`config.mk`:
```
export PLATFORM = ihp-sg13g2
export DESIGN_NAME = display_scan_controller
export DESIGN_NICKNAME = d
export VERILOG_FILES = /design/src/rtl/display_scan_controller.sv
export SDC_FILE = /design/constraint.sdc
export NUM_CORES = 1
export LEC_CHECK = 0
export BUFFER_PORTS_ARGS = -buffer_cell sg13g2_buf_4
export CAP_MARGIN = 10
export CORE_MARGIN = 20
export CORE_UTILIZATION = 55
export CTS_CLUSTER_DIAMETER = 60
export DETAILED_ROUTE_END_ITERATION = 10
export HOLD_SLACK_MARGIN = 0.1
export PLACE_DENSITY = 0.82
export SYNTH_ARGS = -nofsm -noshare
export SYNTH_HDL_FRONTEND = slang
export SYNTH_SLANG_ARGS = --single-unit
```
`constraint.sdc`:
```
create_clock -name clk -period 2 [get_ports clk]
set_input_delay 0.2 -clock clk [delete_from_list [all_inputs] [get_ports clk]]
set_output_delay 0.2 -clock clk [all_outputs]
set_load 0.02 [all_outputs]
```
`src/rtl/display_scan_controller.sv`:
```
// rtl/display_scan_controller.sv - 8-digit seven-segment scan controller
// Holds a 32-bit hex value, scans one nibble per slot, commits new values only at frame ends.
module display_scan_controller #(
  parameter int REFRESH_DIV = 100000,
  parameter int CNT_W       = $clog2(REFRESH_DIV) + 1
) (
  input  logic        clk,
  input  logic        rst_n,
  input  logic        load_valid,
  output logic        load_ready,
  input  logic [31:0] load_data,
  input  logic        lz_blank_en,
  output logic [3:0]  input_bits,
  output logic [2:0]  select,
  output logic        digit_blank,
  output logic        frame_start
);

  localparam logic [CNT_W-1:0] LAST_COUNT = CNT_W'(REFRESH_DIV - 1);

  logic [CNT_W-1:0] prescaler;
  logic [2:0]       scan_idx;
  logic [31:0]      disp_reg;
  logic [31:0]      pend_reg;
  logic             pend_valid;
  logic             frame_start_q;

  logic        tick;
  logic        wrap;
  logic        accept;
  logic        commit;
  logic [31:0] upper_digits;

  assign tick   = (prescaler == LAST_COUNT);
  assign wrap   = tick && (scan_idx == 3'd7);
  assign accept = load_valid && !pend_valid;
  // Commit needs pend_valid=1 and accept needs pend_valid=0, so they never collide.
  assign commit = wrap && pend_valid;

  always_ff @(posedge clk) begin
    if (!rst_n) begin
      prescaler     <= '0;
      scan_idx      <= 3'd0;
      disp_reg      <= 32'd0;
      pend_reg      <= 32'd0;
      pend_valid    <= 1'b0;
      frame_start_q <= 1'b0;
    end else begin
      prescaler     <= tick ? '0 : prescaler + 1'b1;
      frame_start_q <= wrap;
      if (tick) begin
        scan_idx <= scan_idx + 3'd1;
      end
      if (commit) begin
        disp_reg   <= pend_reg;
        pend_valid <= 1'b0;
      end else if (accept) begin
        pend_reg   <= load_data;
        pend_valid <= 1'b1;
      end
    end
  end

  // Nibbles at and above the scanned digit; all zero means this digit is a leading zero.
  assign upper_digits = disp_reg >> {scan_idx, 2'b00};

  assign load_ready  = !pend_valid;
  assign select      = scan_idx;
  assign input_bits  = disp_reg[{scan_idx, 2'b00} +: 4];
  assign digit_blank = lz_blank_en && (scan_idx != 3'd0) && (upper_digits == 32'd0);
  assign frame_start = frame_start_q;

endmodule

```
==> results of run 1 <==
-- area by class of cell --
class | count | area (sq um)
Inverter | 5 | 27.2
Tie cell | 87 | 631
Fill cell | 660 | 4530
Clock buffer | 17 | 392
Timing Repair Buffer | 91 | 1020
Clock inverter | 9 | 49.0
Sequential cell | 87 | 4260
Multi-Input combinational cell | 285 | 3210
-- metrics by stage --
stage | hold slack [ps] | cells | setup slack [ps] | total power, uW | utilization, %
after global placement | 283 | 552 | 499 | 2610 | 64.4
after global routing | 100 | 581 | 7.44 | 3760 | 67.9
after detailed placement | 287 | 552 | 421 | 2620 | 64.4
after CTS | 106 | 580 | 107 | 3670 | 67.8
final | 125 | 581 | 115 | 3650 | 67.9
after floorplan | 266 | 499 | 469 | 2550 | -
-- metal layers --
| metal | track usage, % | share of wire (%) |
|---|---|---|
| Metal3 | 10.8 | 41 |
| Metal2 | 19.2 | 55 |
| Metal4 | 0.0879 | 3.4 |
| Metal5 | 0 | 0 |
-- synthesized netlist by cell type, types with 2 or more instances --
| master | n | area (sq um) |
|---|---|---|
| dfrbpq_1 | 87 | 4260 |
| o21ai_1 | 43 | 390 |
| and2_1 | 40 | 363 |
| nand2_1 | 40 | 290 |
| nand3_1 | 37 | 336 |
| mux2_1 | 36 | 653 |
| buf_1 | 18 | 131 |
| nor2_1 | 18 | 131 |
| nor4_1 | 13 | 142 |
| xor2_1 | 10 | 145 |
| xnor2_1 | 9 | 131 |
| buf_2 | 8 | 72.6 |
| mux4_1 | 8 | 305 |
| nor3_1 | 8 | 72.6 |
| buf_16 | 6 | 272 |
| inv_1 | 5 | 27.2 |
| nand4_1 | 5 | 54.4 |
| nand2b_1 | 4 | 36.3 |
| a21oi_1 | 3 | 27.2 |
| nor2b_1 | 3 | 27.2 |
| buf_4 | 2 | 29.0 |
-- worst paths after layout --
check,start,to,slack (ps),cells past startpoint
worst max-delay path,select[0]$_SDFFE_PN0P_,digit_blank,110,6
worst max register to register,prescaler[0]$_SDFF_PP0_,disp_reg[18]$_SDFFE_PN0P_,410,8
worst min-delay path,load_data[5],pend_reg[5]$_SDFFE_PN0P_,130,3
worst min register to register,pend_reg[11]$_SDFFE_PN0P_,disp_reg[11]$_SDFFE_PN0P_,290,2
-- tightest hold or removal path, stage by stage --
cell and delay [ps]:
buf_4 60, mux2_1 100, and2_1 70
-- power by group through the flow --
| stage | clock [uW] | combinational [uW] | sequential, uW |
|---|---|---|---|
| 4_1_cts | 1080 | 175 | 2420 |
| 3_3_place_gp | 0 | 168 | 2440 |
| 6_report | 1050 | 179 | 2420 |
| 3_5_place_dp | 0 | 171 | 2450 |
| 5_1_grt | 1140 | 199 | 2420 |
| 2_1_floorplan | 0 | 113 | 2440 |
-- cell families after synthesis --
family	count (synthesis)	share of synthesized area [%]
flip-flops	87	53.0
AND/OR/NAND/NOR	174	19.1
other	1	0.0903
multiplexers	44	11.9
AO/OA/AOI/OAI	48	5.49
buffers and inverters	40	6.91
XOR/XNOR	19	3.43
-- repair_timing --
| item | in CTS | in global routing |
|---|---|---|
| hold buffers | 2 | 1 |
| gates resized for setup | 0 | 1 |
| setup endpoints to repair | 0 | 1 |
| endpoints found under the hold margin | 2 | 1 |
==> metrics list, run 1 <==
- Outcome: finished with violations
- The final reports fail on max-fanout violations.
* Rel. slew slack: 85.3%
* Global placer's final weighted congestion: 0.503
* Detailed Route Iter0 Violations: 221
- Number of max-fanout violations in the final report: 1
- STA classifies the critical path endpoint as a primary output.
* Critical path startpoint category: flip-flop
* Clock-pin slew reported for the worst setup and hold paths after clock tree synthesis: 30 ps
- Pin count of the biggest net entering global routing: 17
- For the final database, setup skew stands at 5.77 ps.
* Vias after detailed routing: 3263
* First-pass DRT Iterations: 4
- Max-slew violation count: 0
* H-tree Lvls: 4
- Detailed-route DRC error count: 0
- CTS sink count: 87
- The via count of the first global-routing pass was 3399.
- Synthesis produced a netlist whose cell count is 413.
- Total core area: 14100 sq um
- Ratio of cells with drive above 1 in the final layout: 11.4%
- The netlist uses 31 different library cells.
- STA puts the critical path data required time at 1800 ps.
- The final critical path takes up 94.3% of the cycle.
- Number of antenna violations at the first check in global routing: 0
- Clock insertion delay at the later pin of the skew report: 340 ps
* Global-route wire length before repair: 21.5 mm
- The path class of the tightest hold or removal check is in -> reg.
* Post-Syn Area per Cell: 19.5 sq um
- The initial utilization of the core area, before any placement, comes to 56.9%.
- For this run, the leading register cell type out of synthesis is dfrbpq_1.
* Final Hold Fails: 0
- Maximum clock frequency: 530 MHz
- Port Buffers: 45
* Clock share of power: 28.9%
* Tot GR Track Use: 7.25%
* Internal power: 3120 uW
* Worst path slowest cell: mux4_1
* Count of warnings emitted by yosys: 1
- Buffers added to address setup during post-CTS repair amount to 0.
- Non-Filler Cell Area, Final: 9590 sq um
* Crit path cell chain: buf_1 -> mux4_1 -> nor4_1 -> nand4_1 -> a21oi_1 -> buf_4
- Arrival time worst endpoint: 1690 ps
- Combinational logic is responsible for 4.9% of the overall power.
* Cell family with most CP delay: buffers and inverters
- From synthesis to final layout, the design area changed by 19.3%.
- WL Metal3: 5.44 mm
- Clock tree synthesis selected as its root buffer the cell buf_4.
- After detailed routing, the number of vias per cell comes to 5.62.
- 46 I/O pins were placed.
* Unrepaired setup endpoints after global routing: false
- Post-synthesis instance area: 8030 sq um
* Fin Setup TNS: 0 ps
* Most frequent cells in the layout: 87 x dfrbpq_1, 87 x tiehi, 46 x buf_4
* Number of maximum-capacitance violations: 0
- Remaining antenna violation count after routing: 0
- Setup violations remaining at the end of the flow were counted as 0.
* Antenna fix cells: 0
- Final routed wire length divided by cell count: 22.7 um
- At the pin with the least slew margin, the transition time is 368 ps.
- Across the placement rows, the number of tap cells is 0.
- In this run the power density over the cells is 381 nW/um^2.
* Minimum clock period after layout: 1890 ps
- The routed design uses 452 um of Metal4 wire.
- # nets final: 610
- Share of power burned in registers: 66.2%
- In this run switching power makes up 14.6% of total power.
- For this run, the register share of the synthesized area comes to 53.0%.
- Die Outline Area: 25900 sq um
* VDD IR-drop max: 5010 uV
* Detailed placer's ending HPWL: 10.3 mm
- X dimension of the die: 161 um
- Counting the buffers created by CTS gives 17.
- Std-Cell Rows: 31
* Metal2 Routed Length: 7.30 mm
- Final wirelength: 13.2 mm
- By startpoint and endpoint, the worst setup path is classified as reg -> out.
* Global-route congestion overflow total: 0
- On the worst path, the slowest cell contributes a delay of 320 ps.
- Reported leakage power: 0.341 uW
* Number of buffers on the longest clock path: 2
* Sum of buffers and inverters on the critical path: 2
- TritonCTS built the clock tree.
- Worst Path Max Fanout: 7
* Total placed instance area: 9100 sq um
- Switching Power: 533 uW
* Number of synthesized register bits: 87
- The die is 161 um tall.
Power figures use the tool's default switching activity.
==> run 2, diff against run 1 <==
--- a/config.mk
+++ b/config.mk
@@ -5,6 +5,7 @@
 export SDC_FILE = /design/constraint.sdc
 export NUM_CORES = 1
 export LEC_CHECK = 0
+export ABC_AREA = 1
 export BUFFER_PORTS_ARGS = -buffer_cell sg13g2_buf_4
 export CAP_MARGIN = 10
 export CORE_MARGIN = 20
==> metrics list, run 2 <==
* CTS Root Buffer Type: buf_4
* Final routed wire length divided by cell count: 19.8 um (-13%)
- Maximum clock frequency: 545 MHz (+2.7%)
- Number of antenna violations at the first check in global routing: 0 (unchanged)
* Std-Cell Rows: 31 (unchanged)
- The number of cells produced by synthesis was 507 (+23%).
- The half-perimeter wire length after detailed placement is 10.9 mm (+5.5%).
* Clock buffer count from CTS: 17 (unchanged)
* Startpoint-to-endpoint class of the critical path: reg -> out
- VDD IR-drop max: 4340 uV (-13%)
- The part of the power in registers came to 65.9% (-0.3 points).
- The most used flip-flop cell after synthesis is dfrbpq_1.
* Synth area leader: dfrbpq_1
* Cell family with most CP delay: simple AND/OR/NAND/NOR gates
- Outcome: finished with violations
* Rel. slew slack: 83.2% (-2.1 points)
* CTS sink count: 87 (unchanged)
- The number of fillers in the final layout came to 612 (-7.3%).
* Unique masters post-synth: 29 (-6.5%)
- Top-level I/O count: 46 (unchanged)
- By area the synthesized netlist is led by dfrbpq_1 52%, nand2_2 8.1%, a21oi_2 5.3%, a21oi_1 5.2%, o21ai_1 5.1%.
* Sw Ratio: 15.1% (+0.56 points)
- # nets final: 742 (+22%)
- Leaving out fill and tap cells, the most frequent cell in the layout is tiehi.
- The number of search-and-repair iterations in the first detailed-routing pass came to 4 (unchanged).
* Crit path cell chain: buf_1 -> mux2_1 -> a221oi_1 -> nand2_1 -> nor4_1 -> nor2_1 -> nor2b_1 -> buf_4
- Top cells by instance count after synthesis: 87 x dfrbpq_1, 67 x inv_1, 61 x nand2_2
* X dimension of the die: 162 um (+0.68%)
* Number of buffers on the longest clock path: 2 (unchanged)
- Number of max-fanout violations in the final report: 1 (unchanged)
- Relative to the synthesized area, the layout overhead comes to 29.3%.
- Die Outline Area: 26200 sq um (+1.4%)
- The data required time at the worst endpoint was 1800 ps (about the same).
- The cell-internal power was 3140 uW (+0.58%).
* Remaining antenna violation count after routing: 0 (unchanged)
* Pin count of the biggest net entering global routing: 17 (unchanged)
* Register Area: 4260 sq um (about the same)
- The area of the mapped netlist came to 8180 sq um (+1.8%).
- Endpoint type of the worst setup path: primary output
* Minimum clock period after layout: 1840 ps (-49.9 ps)
- Port Buffers: 45 (unchanged)
- Via count of the first global-routing pass: 3967 (+17%)
- Hold depth: 4 (+1)
- Global-route congestion overflow total: 0 (unchanged)
- The chip height came to 162 um (+0.68%).
- H-tree Lvls: 4 (unchanged)
* Clock tree from TritonCTS: built
- Period utilization: 91.8% (-2.5 points)
* Critical path startpoint category: flip-flop
- The iteration-0 DRC count of the detailed router was 191 (-14%).
* Setup violation total in the final timing report: 0 (unchanged)
* Register area share after synthesis: 52.1% (-0.95 points)
- The Metal3 wire length came to 5.84 mm (+7.2%).
- The delay of the slowest cell on the worst path came to 220 ps (-100 ps).
- The final setup skew is 4.57 ps (-1.20 ps).
- Well-tap cell count: 0 (unchanged)
- The count of state elements after synthesis is 87 (unchanged).
* Fin Setup TNS: 0 ps (unchanged)
- Total core area: 14200 sq um (+0.80%)
- Cell area power density: 350 nW/um^2 (-8.2%)
- The final reports fail on max-fanout violations.
- The critical path starts at select[0]$_SDFFE_PN0P_.
* Number of maximum-capacitance violations: 0 (unchanged)
* Multi-input combinational cell area: 3210 sq um (-0.11%)
* Source of the worst register-to-register timing path: prescaler[2]$_SDFF_PP0_
- Ratio of cells with drive above 1 in the final layout: 24.7% (+13 points)
- The standby leakage power is 0.304 uW (-11%).
- Levels on crit path: 8 (+2)
- The weighted congestion at the end of routability-driven global placement is 0.515 (+2.2%).
* Clock-pin slew reported for the worst setup and hold paths after clock tree synthesis: 40 ps (about the same)
- The area fraction of the dominant cell type after synthesis is 52.1% (-0.95 points).
* Post-Syn Area per Cell: 16.1 sq um (-17%)
- The all-layer global routing usage was 7.72% (+0.47 points).
- Fraction of power consumed by combinational cells: 5.5% (+0.6 points)
- Count of warnings emitted by yosys: 1 (unchanged)
* Most frequent cell after synthesis: dfrbpq_1
- Detailed-route DRC error count: 0 (unchanged)
- In this run the worst hold path is classified as in -> reg.
* Worst path slowest cell: dfrbpq_2
- The antenna diode instance count is 0 (unchanged).
- The wire length on Metal2 was 8.01 mm (+9.7%).
- The total count of hold-check failures in the final report came to 0 (unchanged).
- The worst path arrival time was 1640 ps (-50 ps).
- The switching power is 560 uW (+5.1%).
- Worst Path Max Fanout: 7 (unchanged)
* Routed wire length on Metal4: 247 um (-45%)
- The total vias in the final route was 3664 (+12%).
- The hold slack was 192 ps (+66.3 ps).
* Start point of the worst hold path: rst_n
- The transition time of the tightest slew-check pin was 421 ps (+53.7 ps).
- The worst reg2reg path depth came to 12 (+4).
- Vias per cell: 5.14 (-8.5%)
- Setup repair after global routing left no endpoint under its margin.
- Sum of buffers and inverters on the critical path: 2 (unchanged)
- Clock share of power: 28.6% (-0.3 points)
* Initial cell density of the core: 57.5% (+0.58 points)
- Post-route worst setup slack: 164 ps (+49.9 ps)
- The total count of max-transition violations in the final report is 0 (unchanged).
* Setup slack at placement: 290 ps (-131 ps)
- Post-CTS setup buffers: 0 (unchanged)
* Final wirelength: 14.1 mm (+6.8%)
* Clock insertion delay at the later pin of the skew report: 340 ps (about the same)
* Most frequent cells in the layout: 87 x tiehi, 86 x dfrbpq_1, 75 x inv_1
- The first-pass GRT wire length is 23.6 mm (+9.8%).
==> run 2: what timing repair did <==
action / 4_1_cts / 5_1_grt
endpoints found under the hold margin: 33 / 0
hold buffers: 38 / 0
resized for setup: 0 / 6
setup endpoints to repair: 0 / 1
==> run 2: power by group through the flow <==
| stage | registers [uW] | clock network [uW] | logic [uW] |
|---|---|---|---|
| global route | 2440 | 1160 | 224 |
| global placement | 2460 | 0 | 141 |
| CTS | 2440 | 1080 | 196 |
| detailed placement | 2460 | 0 | 147 |
| floorplan | 2460 | 0 | 79.9 |
| finish | 2440 | 1060 | 202 |
==> run 2: logic make-up (layout without fill, tap and decap cells) <==
logic type             count (synthesis)  count (layout)  synth area share [%]
flip-flops                            87              87                  52.1
AND/OR/NAND/NOR                      189             189                  21.8
other                                  1              87                0.0887
multiplexers                           4               4                 0.887
AO/OA/AOI/OAI                        128             128                  16.5
buffers and inverters                 98             218                  8.63
==> run 2: worst min-delay path: cells and delay by family <==
kind / cells / cell delay, ps
AOI/OAI and AO/OA: 2 / 90
buffers and inverters: 2 / 200
==> run 2: path summary, 6_finish.rpt <==
check	to	slack (ps)
worst min-delay path	pend_reg[10]$_SDFFE_PN0P_	190
worst max register to register	disp_reg[30]$_SDFFE_PN0P_	270
worst min register to register	prescaler[0]$_SDFF_PP0_	280
worst max-delay path	digit_blank	160
==> run 2: layout make-up <==
cell class / count / share of cell area (%)
Clock buffer: 17 / 3.71
Inverter: 70 / 3.81
Multi-Input combinational cell: 321 / 30.3
Clock inverter: 9 / 0.463
Timing Repair Buffer: 122 / 15.4
Tie cell: 87 / 5.97
Sequential cell: 87 / 40.3
==> run 2: per-stage QoR <==
step                      std cells  cell area, sq um  power, uW  utilization, %
final                           713             10600       3700            74.3
after global routing            713             10600       3820            74.3
after CTS                       713             10600       3720            74.2
after detailed placement        649              9500       2610            66.8
after global placement          649              9500       2600            66.8
after floorplan                 593              8810       2540               -
==> run 2: routing by layer <==
metal   share of wire [%]  vias up  GRT usage (%)
Metal5                  0        -              0
Metal4                1.8        0              0
Metal3                 41       58           11.8
Metal2                 57     1558           20.0
Metal1                  -     2048              -
